**src/rtl/loader_pkg.sv**
```systemverilog
// rtl/loader_pkg.sv - shared FSM state encoding and word geometry for the instruction-memory loader.
// The CHECK state exists only when LOADER_CHECKSUM_EN is defined.
package loader_pkg;

  localparam int BYTES_PER_WORD = 4;

  typedef enum logic [2:0] {
    ST_IDLE,
    ST_RECV,
    ST_WRITE,
`ifdef LOADER_CHECKSUM_EN
    ST_CHECK,
`endif
    ST_DONE
  } loader_state_e;

endpackage

```
**src/rtl/imem_word_assembler.sv**
```systemverilog
// rtl/imem_word_assembler.sv - packs an MSB-first byte stream into 32-bit words.
// word_ready_o pulses combinationally on the cycle the last byte of a word is accepted.
module imem_word_assembler
  import loader_pkg::*;
(
  input  logic        clk,
  input  logic        rst,
  input  logic        clear_i,
  input  logic        valid_i,
  input  logic [7:0]  byte_i,
  output logic [31:0] word_o,
  output logic        word_ready_o
);

  logic [31:0] shift_q, shift_d;
  logic [1:0]  cnt_q, cnt_d;

  always_comb begin
    shift_d = shift_q;
    cnt_d   = cnt_q;
    if (clear_i) begin
      shift_d = '0;
      cnt_d   = '0;
    end else if (valid_i) begin
      shift_d = {shift_q[23:0], byte_i};
      cnt_d   = cnt_q + 2'd1;
    end
  end

  assign word_ready_o = valid_i && !clear_i && (cnt_q == 2'(BYTES_PER_WORD - 1));
  assign word_o       = shift_q;

  always_ff @(posedge clk) begin
    if (rst) begin
      shift_q <= '0;
      cnt_q   <= '0;
    end else begin
      shift_q <= shift_d;
      cnt_q   <= cnt_d;
    end
  end

endmodule

```
**src/rtl/imem_loader.sv**
```systemverilog
// rtl/imem_loader.sv - streams a byte image into instruction memory while holding the CPU.
// Defining LOADER_CHECKSUM_EN adds a trailing XOR checksum byte and the err output.
module imem_loader
  import loader_pkg::*;
#(
  parameter int ADDR_W    = 8,
  parameter int BASE_ADDR = 0
) (
  input  logic              clk,
  input  logic              rst,
  input  logic              start,
  input  logic [ADDR_W-1:0] len,
  input  logic              in_valid,
  input  logic [7:0]        in_byte,
  output logic              in_ready,
  output logic              mem_we,
  output logic [ADDR_W-1:0] mem_addr,
  output logic [31:0]       mem_wdata,
  output logic              cpu_hold,
  output logic              done
`ifdef LOADER_CHECKSUM_EN
  ,
  output logic              err
`endif
);

  loader_state_e     state_q, state_d;
  logic [ADDR_W-1:0] len_q, len_d;
  logic [ADDR_W-1:0] widx_q, widx_d;
  logic [ADDR_W-1:0] addr_q, addr_d;
  logic [ADDR_W-1:0] addr_now;
  logic [31:0]       wdata_q, wdata_d;
  logic [31:0]       asm_word;
  logic              asm_clear, asm_valid, asm_ready;
`ifdef LOADER_CHECKSUM_EN
  logic [7:0]        xor_q, xor_d;
  logic              err_q, err_d;
`endif

  // Address arithmetic truncates to ADDR_W, so loads wrap past the top of memory.
  assign addr_now = ADDR_W'(BASE_ADDR) + widx_q;

  imem_word_assembler u_asm (
    .clk          (clk),
    .rst          (rst),
    .clear_i      (asm_clear),
    .valid_i      (asm_valid),
    .byte_i       (in_byte),
    .word_o       (asm_word),
    .word_ready_o (asm_ready)
  );

  always_comb begin
    state_d   = state_q;
    len_d     = len_q;
    widx_d    = widx_q;
    addr_d    = addr_q;
    wdata_d   = wdata_q;
`ifdef LOADER_CHECKSUM_EN
    xor_d     = xor_q;
    err_d     = err_q;
`endif
    asm_clear = 1'b0;
    asm_valid = 1'b0;
    in_ready  = 1'b0;
    mem_we    = 1'b0;
    mem_addr  = addr_q;
    mem_wdata = wdata_q;
    done      = 1'b0;
    cpu_hold  = 1'b1;

    case (state_q)
      ST_IDLE: begin
        cpu_hold = 1'b0;
        if (start) begin
`ifdef LOADER_CHECKSUM_EN
          xor_d = '0;
          err_d = 1'b0;
`endif
          if (len != '0) begin
            len_d     = len;
            widx_d    = '0;
            asm_clear = 1'b1;
            state_d   = ST_RECV;
          end else begin
            state_d = ST_DONE;
          end
        end
      end
      ST_RECV: begin
        in_ready  = 1'b1;
        asm_valid = in_valid;
`ifdef LOADER_CHECKSUM_EN
        if (in_valid) xor_d = xor_q ^ in_byte;
`endif
        if (asm_ready) state_d = ST_WRITE;
      end
      ST_WRITE: begin
        mem_we    = 1'b1;
        mem_addr  = addr_now;
        mem_wdata = asm_word;
        addr_d    = addr_now;
        wdata_d   = asm_word;
        widx_d    = widx_q + 1'b1;
        if (widx_d != len_q) begin
          state_d = ST_RECV;
        end else begin
`ifdef LOADER_CHECKSUM_EN
          state_d = ST_CHECK;
`else
          state_d = ST_DONE;
`endif
        end
      end
`ifdef LOADER_CHECKSUM_EN
      ST_CHECK: begin
        in_ready = 1'b1;
        if (in_valid) begin
          err_d   = (in_byte != xor_q);
          state_d = ST_DONE;
        end
      end
`endif
      ST_DONE: begin
        done    = 1'b1;
        state_d = ST_IDLE;
      end
      default: state_d = ST_IDLE;
    endcase
  end

  always_ff @(posedge clk) begin
    if (rst) begin
      state_q <= ST_IDLE;
      len_q   <= '0;
      widx_q  <= '0;
      addr_q  <= '0;
      wdata_q <= '0;
`ifdef LOADER_CHECKSUM_EN
      xor_q   <= '0;
      err_q   <= 1'b0;
`endif
    end else begin
      state_q <= state_d;
      len_q   <= len_d;
      widx_q  <= widx_d;
      addr_q  <= addr_d;
      wdata_q <= wdata_d;
`ifdef LOADER_CHECKSUM_EN
      xor_q   <= xor_d;
      err_q   <= err_d;
`endif
    end
  end

`ifdef LOADER_CHECKSUM_EN
  assign err = err_q;
`endif

endmodule

```
**config.mk**
```make
export PLATFORM = ihp-sg13g2
export DESIGN_NAME = imem_loader
export DESIGN_NICKNAME = d
export VERILOG_FILES = /design/src/rtl/loader_pkg.sv /design/src/rtl/imem_word_assembler.sv /design/src/rtl/imem_loader.sv
export SDC_FILE = /design/constraint.sdc
export NUM_CORES = 1
export LEC_CHECK = 0
export BUFFER_PORTS_ARGS = -buffer_cell sg13g2_buf_4
export CAP_MARGIN = 30
export CORE_MARGIN = 20
export CORE_UTILIZATION = 45
export CTS_BUF_LIST = sg13g2_buf_2
export DETAILED_ROUTE_END_ITERATION = 16
export PLACE_DENSITY = 0.69
export SYNTH_ARGS = -nofsm -noshare
export SYNTH_HDL_FRONTEND = slang
export SYNTH_SLANG_ARGS = --single-unit
export TNS_END_PERCENT = 20
```
**constraint.sdc**
```tcl
create_clock -name clk -period 1.11 [get_ports clk]
set_input_delay 0.222 -clock clk [delete_from_list [all_inputs] [get_ports clk]]
set_output_delay 0.222 -clock clk [all_outputs]
set_load 0.03 [all_outputs]
```
**ihp-sg13g2_excerpts/config.mk**
```make
# Excerpt of ihp-sg13g2/config.mk
# The design's config.mk overrides what is set with ?=.
export DONT_USE_CELLS += \
sg13g2_lgcp_1 \
sg13g2_sighold \
sg13g2_slgcp_1 \
sg13g2_dfrbp_2
export MIN_ROUTING_LAYER    ?= Metal2
export MAX_ROUTING_LAYER    ?= Metal5
```
**ihp-sg13g2_excerpts/tech.lef**
```lef
# Excerpt of ihp-sg13g2/lef/sg13g2_tech.lef
LAYER Metal2
  TYPE ROUTING ;
  DIRECTION VERTICAL ;
  PITCH 0.48 ;
  WIDTH 0.20 ;
END Metal2
LAYER Metal3
  TYPE ROUTING ;
  DIRECTION HORIZONTAL ;
  PITCH 0.42 ;
  WIDTH 0.20 ;
END Metal3
LAYER Metal4
  TYPE ROUTING ;
  DIRECTION VERTICAL ;
  PITCH 0.48 ;
  WIDTH 0.20 ;
END Metal4
LAYER Metal5
  TYPE ROUTING ;
  DIRECTION HORIZONTAL ;
  PITCH 0.42 ;
  WIDTH 0.20 ;
END Metal5
# Excerpt of ihp-sg13g2/lef/sg13g2_stdcell.lef
SITE CoreSite
  CLASS CORE ;
  SIZE 0.48 BY 3.78 ;
END CoreSite
```
**ihp-sg13g2_excerpts/setRC.tcl**
```tcl
# Excerpt of ihp-sg13g2/setRC.tcl
# Resistance in kohm and capacitance in pF, per um of wire. Final timing uses extracted values instead.
set_layer_rc -layer Metal2 -resistance 2.53519E-03 -capacitance 1.69121E-04
set_layer_rc -layer Metal3 -resistance 1.54329E-03 -capacitance 1.82832E-04
set_layer_rc -layer Metal4 -resistance 6.31424E-04 -capacitance 1.66454E-04
set_layer_rc -layer Metal5 -resistance 6.84051E-04 -capacitance 8.57431E-05
set_wire_rc -signal -resistance 2.07259E-03 -capacitance 1.73072E-04
set_wire_rc -clock -resistance 2.48603E-03 -capacitance 1.44812E-04
```
**ihp-sg13g2_excerpts/cells.lib**
```liberty
/* An excerpt, not the whole library; the values are those that the flow read. Cells: for some kinds
   of gate, the type with the most total area after synthesis of run 1. Some cells of the worst
   setup path after layout of run 1 are included. Delay tables are given for some arcs of that path.
   The other tables are samples, cut to their first index points. Other cells, attributes and tables
   are omitted. */
/* ihp-sg13g2/lib/sg13g2_stdcell_typ_1p20V_25C.lib */
library (sg13g2_stdcell_typ_1p20V_25C) {
  delay_model : table_lookup;
  capacitive_load_unit (1,pf);
  leakage_power_unit : "1pW";
  time_unit : "1ns";
  voltage_unit : "1V";
  nom_temperature : 25;
  nom_voltage : 1.2;
  operating_conditions (sg13g2_stdcell_typ_1p20V_25C) {
    process : 1;
    temperature : 25;
    voltage : 1.2;
  }
  lu_table_template (TIMING_DELAY_7x7ds1) {
    variable_1 : input_net_transition;
    variable_2 : total_output_net_capacitance;
  }
  power_lut_template (passive_POWER_7x1ds1) {
    variable_1 : input_transition_time;
  }
  cell (sg13g2_buf_16) {
    area : 45.36;
    pin (X) {
      direction : "output";
      function : "A";
      timing () {
        related_pin : "A";
        timing_sense : positive_unate;
        timing_type : combinational;
        cell_rise (TIMING_DELAY_7x7ds1) {
          index_1 ("0.0186, 0.0966, 0.174, 0.3294, 0.6408, 1.263, 2.5074");
          index_2 ("0.001, 0.3744, 0.624, 1.0368, 1.728, 2.88, 4.8");
          values ( \
            "0.0559696, 0.129942, 0.174003, 0.246122, 0.366899, 0.567565, 0.901839", \
            "0.09361, 0.168776, 0.212744, 0.284899, 0.405533, 0.606663, 0.940961", \
            "0.118026, 0.195208, 0.238981, 0.311206, 0.431669, 0.632459, 0.966917", \
            "0.153532, 0.234971, 0.278392, 0.350112, 0.470125, 0.670778, 1.00496", \
            "0.20233, 0.294003, 0.336776, 0.408536, 0.527923, 0.72739, 1.06152", \
            "0.267844, 0.375442, 0.419163, 0.490642, 0.60992, 0.808407, 1.14129", \
            "0.357741, 0.487835, 0.534002, 0.609052, 0.728364, 0.926306, 1.25873" \
          );
        }
      }
    }
    pin (A) {
      direction : "input";
      capacitance : 0.0170499;
    }
  }
  cell (sg13g2_dfrbpq_1) {
    area : 48.9888;
    cell_leakage_power : 510.516;
    pin (Q) {
      direction : "output";
      function : "IQ";
    }
    pin (CLK) {
      direction : "input";
      capacitance : 0.00276968;
      internal_power () {
        rise_power (passive_POWER_7x1ds1) {
          index_1 ("0.0186, 0.0966, 0.174");
          values ( \
            "0.0110468, 0.0106605, 0.0106869" \
          );
        }
      }
    }
    pin (D) {
      direction : "input";
      capacitance : 0.00141962;
    }
    pin (RESET_B) {
      direction : "input";
      capacitance : 0.00508666;
    }
    ff (IQ,IQN) {
      clear : "RESET_B'";
      clocked_on : "CLK";
      next_state : "D";
    }
  }
  cell (sg13g2_dfrbpq_2) {
    area : 50.8032;
    pin (Q) {
      direction : "output";
      function : "IQ";
      timing () {
        related_pin : "CLK";
        timing_sense : non_unate;
        timing_type : rising_edge;
        cell_fall (TIMING_DELAY_7x7ds1) {
          index_1 ("0.0186, 0.0966, 0.174, 0.3294, 0.6408, 1.263, 2.5074");
          index_2 ("0.001, 0.0468, 0.078, 0.1296, 0.216, 0.36, 0.6");
          values ( \
            "0.166796, 0.229169, 0.264228, 0.321604, 0.417295, 0.576601, 0.841756", \
            "0.204373, 0.266674, 0.301771, 0.359087, 0.454836, 0.614001, 0.879566", \
            "0.229688, 0.291984, 0.327085, 0.384473, 0.480137, 0.639458, 0.904642", \
            "0.266348, 0.328652, 0.363775, 0.42114, 0.516847, 0.676008, 0.941281", \
            "0.317347, 0.379652, 0.414753, 0.472102, 0.567793, 0.727, 0.992259", \
            "0.386113, 0.448498, 0.483598, 0.540978, 0.636648, 0.795895, 1.06114", \
            "0.47277, 0.535037, 0.570129, 0.627507, 0.723248, 0.882508, 1.14765" \
          );
        }
      }
    }
    pin (CLK) {
      direction : "input";
      capacitance : 0.00277906;
    }
    pin (D) {
      direction : "input";
      capacitance : 0.00142328;
    }
    pin (RESET_B) {
      direction : "input";
      capacitance : 0.00513072;
    }
    ff (IQ,IQN) {
      clear : "RESET_B'";
      clocked_on : "CLK";
      next_state : "D";
    }
  }
  cell (sg13g2_inv_8) {
    area : 18.144;
    pin (Y) {
      direction : "output";
      function : "!(A)";
      timing () {
        related_pin : "A";
        timing_sense : negative_unate;
        timing_type : combinational;
        cell_rise (TIMING_DELAY_7x7ds1) {
          index_1 ("0.0186, 0.0966, 0.174, 0.3294, 0.6408, 1.263, 2.5074");
          index_2 ("0.001, 0.1872, 0.312, 0.5184, 0.864, 1.44, 2.4");
          values ( \
            "0.0163317, 0.0846279, 0.12808, 0.199868, 0.319812, 0.520044, 0.853016", \
            "0.0300496, 0.127015, 0.172225, 0.244338, 0.364367, 0.565383, 0.897713", \
            "0.0366033, 0.160663, 0.211124, 0.285928, 0.406703, 0.606652, 0.940107", \
            "0.0441293, 0.212411, 0.276005, 0.363332, 0.492021, 0.694798, 1.02802", \
            "0.0523154, 0.28743, 0.373348, 0.487656, 0.642536, 0.864862, 1.20697", \
            "0.0593359, 0.384414, 0.507394, 0.663035, 0.869787, 1.14378, 1.53119", \
            "0.062054, 0.504316, 0.679407, 0.904246, 1.1909, 1.56416, 2.05753" \
          );
        }
      }
    }
    pin (A) {
      direction : "input";
      capacitance : 0.0224507;
    }
  }
  cell (sg13g2_mux2_1) {
    area : 18.144;
    cell_leakage_power : 246.339;
    pin (X) {
      direction : "output";
      function : "(!S*A0)+(S*A1)";
    }
    pin (A0) {
      direction : "input";
      capacitance : 0.00278055;
    }
    pin (A1) {
      direction : "input";
      capacitance : 0.00288461;
    }
    pin (S) {
      direction : "input";
      capacitance : 0.00505031;
    }
  }
  cell (sg13g2_nand2_1) {
    area : 7.2576;
    cell_leakage_power : 81.2456;
    pin (Y) {
      direction : "output";
      function : "!(A*B)";
    }
    pin (A) {
      direction : "input";
      capacitance : 0.00288593;
    }
    pin (B) {
      direction : "input";
      capacitance : 0.00297812;
    }
  }
}
```
==> Use of the excerpt's cells after synthesis of run 1 <==
{ "synth_cell_usage": {"columns": ["cell_type", "count", "total_area_um2"], "rows": [
  ["dfrbpq_1", 92, 4507.0],
  ["mux2_1", 41, 743.9],
  ["nand2_1", 78, 566.1],
  ["types not in the excerpt (31)", 203, 2110.0],
  ["all cells", 414, 7927.0]
]} }

==> Slew, load and delay along the final worst setup path of run 1 <==
With extracted wires. A load is pins plus wire; the timer also models wire resistance, so a delay can differ from the table's value at that load.
{ "layout_launch": {"path_type": "register to output", "launch_clk_at_ns": 0.3370} }
{ "layout_arcs": {"columns": ["cell_type", "pins", "edge_in_out", "input_wire_delay_ns", "in_slew_ns", "fanout", "load_pF", "arc_delay_ns"], "rows": [
  ["dfrbpq_2", "CLK->Q", "rise->fall", 0.0000, 0.0776, 3, 0.0252, 0.2280],
  ["inv_4", "A->Y", "fall->rise", 0.0002, 0.0510, 2, 0.0106, 0.0309],
  ["nand2_2", "B->Y", "rise->fall", 0.0000, 0.0237, 2, 0.0254, 0.0886],
  ["inv_8", "A->Y", "fall->rise", 0.0003, 0.0889, 6, 0.0598, 0.0580],
  ["buf_16", "A->X", "rise->rise", 0.0009, 0.0481, 6, 0.0524, 0.0802],
  ["buf_16", "A->X", "rise->rise", 0.0010, 0.0275, 8, 0.0532, 0.0703],
  ["mux2_1", "S->X", "rise->fall", 0.0013, 0.0268, 2, 0.0147, 0.1823],
  ["buf_8", "A->X", "fall->fall", 0.0002, 0.0687, 1, 0.0334, 0.0983]
]} }
{ "layout_capture": {"t_arrival_ns": 1.1780, "required_ns": 0.8880, "path_slack_ns": -0.2900} }

==> results of run 1 <==
per-stage QoR:
stage	std cells	power, uW	util (%)	setup WS [ps]	setup TNS [ps]
after floorplan	505	4870	-	12.8	0
after global placement	597	5010	57.0	-25.9	-314
after detailed placement	597	5020	57.0	-28.6	-529
after CTS	625	5980	58.8	-321	-12090
after global routing	633	6150	59.8	-398	-15860
final	633	5960	59.8	-290	-11030
state kept, by name (all words and copies together), names as in the netlist:
register      flops
wdata_q          32
widx_q            8
state_q           2
u_asm.cnt_q       2
u_asm.word_o     32
len_q             8
addr_q            8
critical path, cell delays in order (launching register included):
cell      delay [ps]
dfrbpq_2         230
inv_4             30
nand2_2           90
inv_8             60
buf_16            80
buf_16            70
mux2_1           180
buf_8            100
worst max path at each step:
| stage | startpoint | end | slack [ps] | cells after the start |
|---|---|---|---|---|
| final | state_q[0] | mem_wdata[4] | -290 | 7 |
| after global routing | state_q[0] | mem_wdata[4] | -400 | 7 |
| after CTS | state_q[0] | mem_wdata[4] | -320 | 7 |
| after detailed placement | len[7] | widx_q[3] | -30 | 7 |
| after global placement | len[7] | widx_q[7] | -30 | 7 |
| after floorplan | widx_q[2] | state_q[1] | 10 | 6 |
report_power, final:
| group | internal [uW] | switching [uW] | total, uW |
|---|---|---|---|
| logic | 221 | 239 | 460 |
| registers | 4480 | 20.6 | 4510 |
| clock network | 310 | 687 | 997 |
layout make-up:
class	instances	area, um2	share of cell area [%]
Sequential cell	92	4510	44.3
Multi-Input combinational cell	287	2970	29.2
Timing Repair Buffer	135	1810	17.8
Tie cell	92	668	6.56
Clock buffer	17	154	1.51
Inverter	6	50.8	0.499
Clock inverter	4	21.8	0.214
cells in the mapped netlist, drive strengths merged:
cell type	number	area [um2]
a22oi	3	32.5
a21o	2	25.4
nor4	2	43.5
xor2	1	14.5
or2	1	9.07
nor2b	44	403
nor2	11	79.8
mux2	42	764
nand2	80	588
and2	5	45.4
a221oi	1	14.5
nor3	4	36.3
a21oi	52	472
nand2b	4	41.7
inv	6	38.1
or3	1	12.7
xnor2	9	131
nand4	3	32.7
nand3b	1	12.7
o21ai	9	81.6
buf	28	415
and4	1	14.5
nand3	10	90.7
or4	1	14.5
dfrbpq	92	4510
tiehi	1	7.26
kinds of logic after synthesis:
group | count (synthesis)
flops | 92
xor+xnor | 10
other cells | 1
simple gates | 168
compound gates | 67
mux | 42
buf+inv | 34
routing by layer:
layer	vias up	track usage [%]	routed length (um)	part of all wire [%]
Metal2	1386	16.5	7510	55
Metal3	29	10.2	6050	44
Metal4	0	0	136	0.99
Metal1	1798	-	-	-
Metal5	-	0	0	0
what timing repair did:
| action | 4_1_cts | 5_1_grt |
|---|---|---|
| pin swaps | 0 | 3 |
| setup buffers | 7 | 6 |
| resized for setup | 11 | 11 |
| hold buffers | 0 | 2 |
| endpoints found under the hold margin | 0 | 4 |
| setup endpoints to repair | 73 | 78 |
==> metrics.csv, run 1 <==
stage,metric,value,unit
global_route,vias in the first global route,3452,
worst_setup_path,CP Capture Type,primary output,
route,via count,3213,
global_route,Overall Global Routing Usage,6.48,%
synth,post-synthesis mux area share,9.64,%
worst_setup_path,arrival time worst endpoint,1180,ps
worst_setup_path,r2r worst-path depth,6,
timing,Worst Slack Setup Final,-290,ps
die,Core Footprint,17000,um2
worst_setup_path,FF-to-FF setup slack,20,ps
power_and_ir_drop,Max IR drop VDD,6.81,mV
worst_setup_path,crit-path max FO,8,
status,status,finished with violations,
die,die area,29800,um2
worst_setup_path,critical path class,reg -> out,
final_layout,most frequent cells in the layout,"tiehi (92), dfrbpq_1 (89), nand2_1 (77), buf_4 (64), a21oi_1 (51)",
placement,DP HPWL,10600,um
placement,placed cell area,9710,um2
synth,Netlist cell types,34,
final_layout,# diodes,0,
global_route,grt total ovfl,0,
synth,Mapped Area,7930,um2
placement,Port Buf Inserts,63,
power_and_ir_drop,pwr dens,585,nW/um2
timing,Hold Slack,53.4,ps
route,Post-route DRC,0,
clocking,clk sinks,92,
synth,main combinational cell family by area after synthesis,simple AND/OR/NAND/NOR gates,
global_route,initial antenna violation count,0,
timing,Worst-Margin Slew,197,ps
final_layout,share of post-route cells with drive strength above 1,19.4,%
power_and_ir_drop,Lkg Pwr,0.491,uW
clocking,"Clk pin slew, worst setup/hold paths",80,ps
timing,Final Critical Period,1400,ps
clocking,root buffer cell,buf_2,
min_path,WHS Endpoint,len_q[0],
clocking,worst-skew pair later-pin latency,340,ps
worst_setup_path,FF-to-FF End,state_q[1],
timing,skew final,10.0,ps
final_layout,fin area,10200,um2
synth,simple-gate share of the synthesized area,18.0,%
synth,XOR/XNOR Fraction of Synth Area,1.83,%
min_path,Worst Hold Class,in -> reg,
die,die span in y,173,um
timing,max-fanout violation count,1,
worst_setup_path,Crit path required time,890,ps
timing,"Slew Viols, Final",0,
worst_setup_path,reg2reg start,widx_q[1],
die,Ports,64,
timing,final setup fails,44,
synth,YS warnings,1,
global_route,global-route wire length before repair,21800,um
die,Initial Util,46.6,%
placement,gpl congestion,0.508,
timing,unrepaired setup endpoints after global routing,yes,
synth,post-synthesis area per instance,19.1,um2
timing,Final Hold Viols,0,
final_layout,"most common cell after layout, fill and taps aside",tiehi,
final_layout,Area growth syn-to-layout,28.5,%
timing,"Period Utilization, post-route",126,%
die,die width,173,um
clocking,Clock Path Buffers,2,
route,WL/cell,21.6,um
die,TAP cells,0,
final_layout,fin nets,651,
clocking,number of CTS-inserted buffers,17,
min_path,Hold Path Cell Cnt,3,
synth,post-synthesis compound-gate area fraction,7.90,%
synth,synthesized instance count,414,
route,drt pass-1 iters,4,
flow_run,# Max-Cap Violations,0,
min_path,Worst Hold Launch,len[0],
route,vias per cell,5.08,
status,failing checks,"max-fanout violations, negative setup slack",
global_route,largest net degree at the start of global routing,17,
synth,sequential-to-total area share from yosys stat,56.9,%
final_layout,# fillers,881,
route,ANT nets after route,0,
timing,Relative slew margins,92.2,%
route,DRC violation total after the first TritonRoute iteration,139,
route,DRT Wirelength,13700,um
die,FP Rows,34,
clocking,htree depth,4,
synth,flop and latch count out of synthesis,92,
worst_setup_path,crit start category,register,
clocking,CTS tree,built,
timing,FMAX,714,MHz
Power figures use the tool's default switching activity.
==> run 2: changes to the inputs <==
--- a/config.mk
+++ b/config.mk
@@ -7,6 +7,7 @@
 export LEC_CHECK = 0
 export BUFFER_PORTS_ARGS = -buffer_cell sg13g2_buf_4
 export CAP_MARGIN = 30
+export CORE_ASPECT_RATIO = 1.2
 export CORE_MARGIN = 20
 export CORE_UTILIZATION = 45
 export CTS_BUF_LIST = sg13g2_buf_2
@@ -15,4 +16,3 @@
 export SYNTH_ARGS = -nofsm -noshare
 export SYNTH_HDL_FRONTEND = slang
 export SYNTH_SLANG_ARGS = --single-unit
-export TNS_END_PERCENT = 20
==> run 2 against run 1 <==
Against the previous run:
- the run still ends with max-fanout violations, negative setup slack unresolved
- critical endpoint is now mem_addr[4]
- power increased by 1.4%
- register-to-register slack got worse by 90 ps
- via count increased by 4.4%
==> metrics.csv, run 2 (synthesis results as in run 1) <==
stage,metric,value,unit,change
timing,Final Hold Viols,0,,unchanged
global_route,global-route wire length before repair,22300,um,+2.0%
clocking,clk sinks,92,,unchanged
die,die span in y,185,um,+7.3%
die,TAP cells,0,,unchanged
final_layout,most frequent cells in the layout,"tiehi (92), dfrbpq_1 (89), nand2_1 (74), buf_4 (56)",,
min_path,Worst Hold Launch,len[0],,
timing,final setup fails,78,,+77%
clocking,"Clk pin slew, worst setup/hold paths",80,ps,about the same
timing,FMAX,720,MHz,+0.81%
min_path,Worst Hold Class,in -> reg,,
worst_setup_path,reg2reg start,state_q[0],,
final_layout,utilization after layout,63.2,%,+3.4 points
clocking,worst-skew pair later-pin latency,340,ps,about the same
power_and_ir_drop,Lkg Pwr,0.458,uW,-6.8%
timing,Worst Slack Setup Final,-279,ps,+11.2 ps
final_layout,fin area,10700,um2,+5.0%
worst_setup_path,crit start category,register,,
timing,skew final,12.2,ps,+2.24 ps
global_route,initial antenna violation count,0,,unchanged
global_route,vias in the first global route,3574,,+3.5%
final_layout,"most common cell after layout, fill and taps aside",tiehi,,
power_and_ir_drop,Internal Power,5070,uW,+1.2%
clocking,htree depth,4,,unchanged
clocking,root buffer cell,buf_2,,
power_and_ir_drop,Tot Pwr,6050,uW,+1.4%
placement,placed cells,595,,-0.34%
timing,"Period Utilization, post-route",125,%,-1.0 points
power_and_ir_drop,Net Sw Power,970,uW,+2.5%
power_and_ir_drop,Sw Share,16.0,%,+0.17 points
final_layout,Area growth syn-to-layout,34.9,%,
clocking,Clock Path Buffers,2,,unchanged
placement,Port Buf Inserts,63,,unchanged
final_layout,fin nets,673,,+3.4%
global_route,Overall Global Routing Usage,6.49,%,+0.014 points
status,status,finished with violations,,
power_and_ir_drop,part of the power in registers,74.5,%,-1.1 points
route,drt pass-1 iters,4,,unchanged
timing,max-fanout violation count,1,,unchanged
die,Ports,64,,unchanged
clocking,number of CTS-inserted buffers,17,,unchanged
route,WL/cell,21.3,um,-1.6%
placement,DP Worst Slack,-15.8,ps,+12.8 ps
power_and_ir_drop,clock power share,16.6,%,about the same
worst_setup_path,critical path class,reg -> out,,
timing,Worst-Margin Slew,182,ps,-14.2 ps
timing,"Slew Viols, Final",0,,unchanged
die,Initial Util,46.9,%,+0.30 points
route,DRT Wirelength,13900,um,+1.8%
power_and_ir_drop,Max IR drop VDD,9.57,mV,+41%
worst_setup_path,crit-path max FO,6,,-2
status,failing checks,"max-fanout violations, negative setup slack",,
die,die area,29900,um2,+0.15%
die,FP Rows,37,,+8.8%
route,Post-route DRC,0,,unchanged
final_layout,share of post-route cells with drive strength above 1,22.0,%,+2.6 points
global_route,largest net degree at the start of global routing,17,,unchanged
placement,gpl congestion,0.517,,+1.8%
worst_setup_path,arrival time worst endpoint,1170,ps,about the same
route,ANT nets after route,0,,unchanged
route,vias per cell,5.12,,+0.85%
die,Core Footprint,16900,um2,-0.64%
route,via count,3353,,+4.4%
worst_setup_path,Crit path required time,890,ps,about the same
placement,placed cell area,9620,um2,-0.99%
final_layout,# diodes,0,,unchanged
timing,Relative slew margins,92.7,%,+0.57 points
timing,Final Critical Period,1390,ps,-11.2 ps
global_route,grt total ovfl,0,,unchanged
route,DRC violation total after the first TritonRoute iteration,175,,+26%
clocking,CTS tree,built,,
die,die width,161,um,-6.7%
power_and_ir_drop,combinational share of power,8.9,%,+1.2 points
flow_run,# Max-Cap Violations,0,,unchanged
timing,unrepaired setup endpoints after global routing,yes,,
worst_setup_path,crit path launch,state_q[1],,
placement,DP HPWL,10500,um,-0.65%
final_layout,Non-Filler Instances,655,,+3.5%
worst_setup_path,CP Capture Type,primary output,,
power_and_ir_drop,pwr dens,565,nW/um2,-3.5%
==> run 2: changes by cell type in the layout (fill, tap and decap cells not counted), sizes merged <==
cell / before / now
dlygate4sd3: 2 / 9
buf: 150 / 165
==> run 2: per-layer routing <==
| metal | share of wire (%) | global-route usage (%) | wire (um) | vias up |
|---|---|---|---|---|
| Metal1 | - | - | - | 1839 |
| Metal2 | 58 | 16.9 | 8060 | 1487 |
| Metal3 | 41 | 9.91 | 5720 | 27 |
| Metal4 | 1.2 | 0.0926 | 165 | 0 |
| Metal5 | 0 | 0 | 0 | - |
==> run 2: path summary, 6_finish.rpt <==
kind	endpoint	slack [ps]	depth (start not counted)
setup / recovery	mem_addr[4]	-280	6
hold / removal	len_q[0]	50	3
hold reg to reg	u_asm.word_o[31]	310	2
setup reg to reg	u_asm.word_o[7]	-70	9
==> run 2: final cells by class <==
| class | instances | area (um2) |
|---|---|---|
| Clock inverter | 4 | 21.8 |
| Multi-Input combinational cell | 287 | 3010 |
| Fill cell | 867 | 6220 |
| Sequential cell | 92 | 4510 |
| Clock buffer | 17 | 154 |
| Inverter | 6 | 52.6 |
| Tie cell | 92 | 668 |
| Timing Repair Buffer | 157 | 2280 |
==> run 2: metrics by stage <==
stage,hold slack (ps),TNS (ps)
2_1_floorplan,273,0
3_3_place_gp,291,-26.9
3_5_place_dp,294,-114
4_1_cts,17.5,-11970
5_1_grt,4.33,-17940
6_report,51.0,-11930
==> run 2: power by group through the flow <==
stage | sequential (uW) | combinational, uW | clock [uW]
6_report | 4500 | 538 | 1000
5_1_grt | 4490 | 585 | 1140
4_1_cts | 4500 | 459 | 1050
3_5_place_dp | 4600 | 393 | 0
3_3_place_gp | 4590 | 388 | 0
2_1_floorplan | 4590 | 276 | 0
==> run 2: worst max-delay path, cell delays in order, from the launching register on <==
cell and delay, ps:
dfrbpq_2 220, nand2_2 100, inv_8 60, buf_1 90, buf_1 80, mux2_1 170
buf_4 100
==> run 2: what timing repair did <==
| action | CTS | global route |
|---|---|---|
| endpoints found under the hold margin | 0 | 10 |
| resized for setup | 37 | 41 |
| pin swaps | 6 | 6 |
| setup buffers | 18 | 13 |
| endpoints found under the setup margin | 64 | 85 |
| hold buffers | 0 | 9 |
==> run 3: changes to the inputs <==
--- a/config.mk
+++ b/config.mk
@@ -12,7 +12,7 @@
 export CORE_UTILIZATION = 45
 export CTS_BUF_LIST = sg13g2_buf_2
 export DETAILED_ROUTE_END_ITERATION = 16
-export PLACE_DENSITY = 0.69
+export PLACE_DENSITY = 0.67
 export SYNTH_ARGS = -nofsm -noshare
 export SYNTH_HDL_FRONTEND = slang
 export SYNTH_SLANG_ARGS = --single-unit
==> constraint.sdc (replaced) <==
create_clock -name clk -period 1.7 [get_ports clk]
set_input_delay 0.34 -clock clk [delete_from_list [all_inputs] [get_ports clk]]
set_output_delay 0.34 -clock clk [all_outputs]
set_load 0.03 [all_outputs]
==> run 3 against run 2 <==
Against the previous run:
- the run ends with max-fanout violations unresolved
- critical path type unchanged
- combinational power fell by 56%
- clock skew hardly changed
- critical path depth did not move
- clock-buffer cell count unchanged
- routed wire length is 5.1% lower
- setup slack improved by 400 ps
- sequential cell count stayed put
- power is 37% lower
==> metrics.csv, run 3 (synthesis results as in run 1) <==
stage,metric,value,unit,change
die,Core Footprint,16900,um2,unchanged
placement,DP HPWL,10400,um,-1.5%
clocking,clk sinks,92,,unchanged
final_layout,# fillers,952,,+9.8%
clocking,"Clk pin slew, worst setup/hold paths",70,ps,about the same
worst_setup_path,"Max stage delay cell, worst path",dfrbpq_2,,
worst_setup_path,most frequent CP cell,buf_4,,
worst_setup_path,CP max stage delay,220,ps,about the same
timing,Final Critical Period,1580,ps,
route,DRC violation total after the first TritonRoute iteration,145,,-17%
global_route,grt total ovfl,0,,unchanged
final_layout,# diodes,0,,unchanged
worst_setup_path,arrival time worst endpoint,1240,ps,+70 ps
route,Metal3 WL,5790,um,+1.3%
die,die width,161,um,unchanged
route,drt pass-1 iters,5,,+1
worst_setup_path,crit start category,register,,
placement,placed cell area,9340,um2,-2.9%
timing,Worst-Margin Slew,418,ps,+235 ps
route,via count,3084,,-8.0%
clocking,CTS tree,built,,
route,wl on Metal2,7300,um,-9.4%
timing,Relative slew margins,83.3,%,-9.4 points
route,DRT Wirelength,13200,um,-5.1%
final_layout,fin area,9570,um2,-10%
clocking,Clock Path Buffers,2,,unchanged
clocking,hold buffers post-CTS,0,,unchanged
worst_setup_path,FF-to-FF setup slack,380,ps,+450 ps
worst_setup_path,critical path class,reg -> out,,
final_layout,fin nets,617,,-8.3%
timing,Hold Slack,169,ps,+118 ps
power_and_ir_drop,pwr dens,400,nW/um2,-29%
timing,final setup fails,0,,-100%
route,Post-route DRC,0,,unchanged
timing,Final Hold Viols,0,,unchanged
global_route,initial antenna violation count,0,,unchanged
timing,unrepaired setup endpoints after global routing,yes,,
timing,"Slew Viols, Final",0,,unchanged
status,failing checks,max-fanout violations,,
die,die span in y,185,um,unchanged
die,TAP cells,0,,unchanged
min_path,WHS Endpoint,u_asm.word_o[2],,
final_layout,"most common cell after layout, fill and taps aside",tiehi,,
power_and_ir_drop,Lkg Pwr,0.500,uW,+9.2%
worst_setup_path,reg2reg start,widx_q[1],,
clocking,htree depth,4,,unchanged
power_and_ir_drop,Max IR drop VDD,5.12,mV,-46%
clocking,number of CTS-inserted buffers,17,,unchanged
placement,gpl congestion,0.507,,-2.1%
route,routed wl Metal4,140,um,-15%
min_path,Worst Hold Launch,in_byte[2],,
die,Initial Util,46.9,%,unchanged
timing,FMAX,633,MHz,
route,WL/cell,22.1,um,+3.8%
global_route,Overall Global Routing Usage,6.31,%,-0.18 points
timing,"Period Utilization, post-route",93.0,%,
die,die area,29900,um2,unchanged
status,status,finished with violations,,
min_path,Worst Hold Class,in -> reg,,
worst_setup_path,FF-to-FF End,state_q[1],,
route,ANT nets after route,0,,unchanged
clocking,root buffer cell,buf_2,,
route,vias per cell,5.15,,+0.58%
clocking,worst-skew pair later-pin latency,330,ps,about the same
final_layout,share of post-route cells with drive strength above 1,16.0,%,-6.0 points
worst_setup_path,CP Cell Sequence,"inv_1, nand2_2, inv_4, buf_4, mux2_1, buf_4",,
flow_run,# Max-Cap Violations,0,,unchanged
worst_setup_path,crit-path max FO,8,,+2
worst_setup_path,CP Capture Type,primary output,,
die,FP Rows,37,,unchanged
timing,total negative slack,0,ps,"+11,930 ps"
final_layout,most frequent cells in the layout,"tiehi (92), dfrbpq_1 (91), nand2_1 (78), buf_4 (67), a21oi_1 (52)",,
worst_setup_path,Crit path required time,1360,ps,+470 ps
final_layout,Area growth syn-to-layout,20.8,%,
min_path,Hold Path Cell Cnt,3,,unchanged
timing,skew final,12.5,ps,+0.224 ps
global_route,global-route wire length before repair,21300,um,-4.2%
placement,Port Buf Inserts,63,,unchanged
global_route,largest net degree at the start of global routing,17,,unchanged
global_route,vias in the first global route,3331,,-6.8%
die,Ports,64,,unchanged
worst_setup_path,r2r worst-path depth,5,,-4
timing,max-fanout violation count,1,,unchanged
## run 3: cell types whose count changed in the layout (fill, tap and decap cells not counted), moves of 5 or more
cell           before  now
dlygate4sd3_1       9    0
buf_1              50   31
buf_2              27   20
buf_8              27    0
mux2_2              6    1
buf_4              56   67
mux2_1             36   41
buf_16              5    0
## run 3: where the power goes
part	internal, uW	switching (uW)	total (uW)
registers	2930	13.9	2940
logic	94.4	143	238
clock network	203	445	648
## run 3: critical path: cells and delay by family, from the launching register on
family        cells  cell delay, ps
buf+inv           4             400
flops             1             220
mux               1             190
simple gates      1              90
## run 3: what timing repair did
action                     CTS  global route
setup endpoints to repair   37            38
setup buffers                1             3
cloned                       0             0
hold endpoints to repair     0             0
gates resized for setup      7             2
## run 3: worst max-delay path by stage
stage,startpoint,end,slack [ps]
floorplan,state_q[0],mem_addr[0],530
global placement,len[7],widx_q[1],280
detailed placement,state_q[0],mem_wdata[5],230
CTS,state_q[0],mem_addr[2],30
global route,state_q[0],mem_wdata[24],-20
finish,state_q[0],mem_wdata[5],120
## run 3: metal layers
layer	vias to the layer above	share of wire [%]	track usage, %
Metal1	1727	-	-
Metal2	1335	55	16.3
Metal3	22	44	9.78
Metal4	0	1.1	0
Metal5	-	0	0
## run 3: metrics by stage
step | setup slack, ps | instances | power [uW] | utilization [%]
detailed placement | 233 | 574 | 3230 | 55.2
CTS | 26.8 | 596 | 3840 | 56.4
finish | 120 | 599 | 3830 | 56.6
global route | -20.0 | 599 | 3940 | 56.6
global placement | 281 | 574 | 3230 | 55.2
floorplan | 533 | 505 | 3180 | -
## run 3: area by class of cell
cell class,instances,area [um2],area share (%)
sequential,92,4510,47.1
clock buffer,17,154,1.61
timing repair buffer,101,1220,12.8
tie,92,668,6.97
multi-input combinational,287,2960,30.9
inverter,6,38.1,0.398
clock inverter,4,21.8,0.227
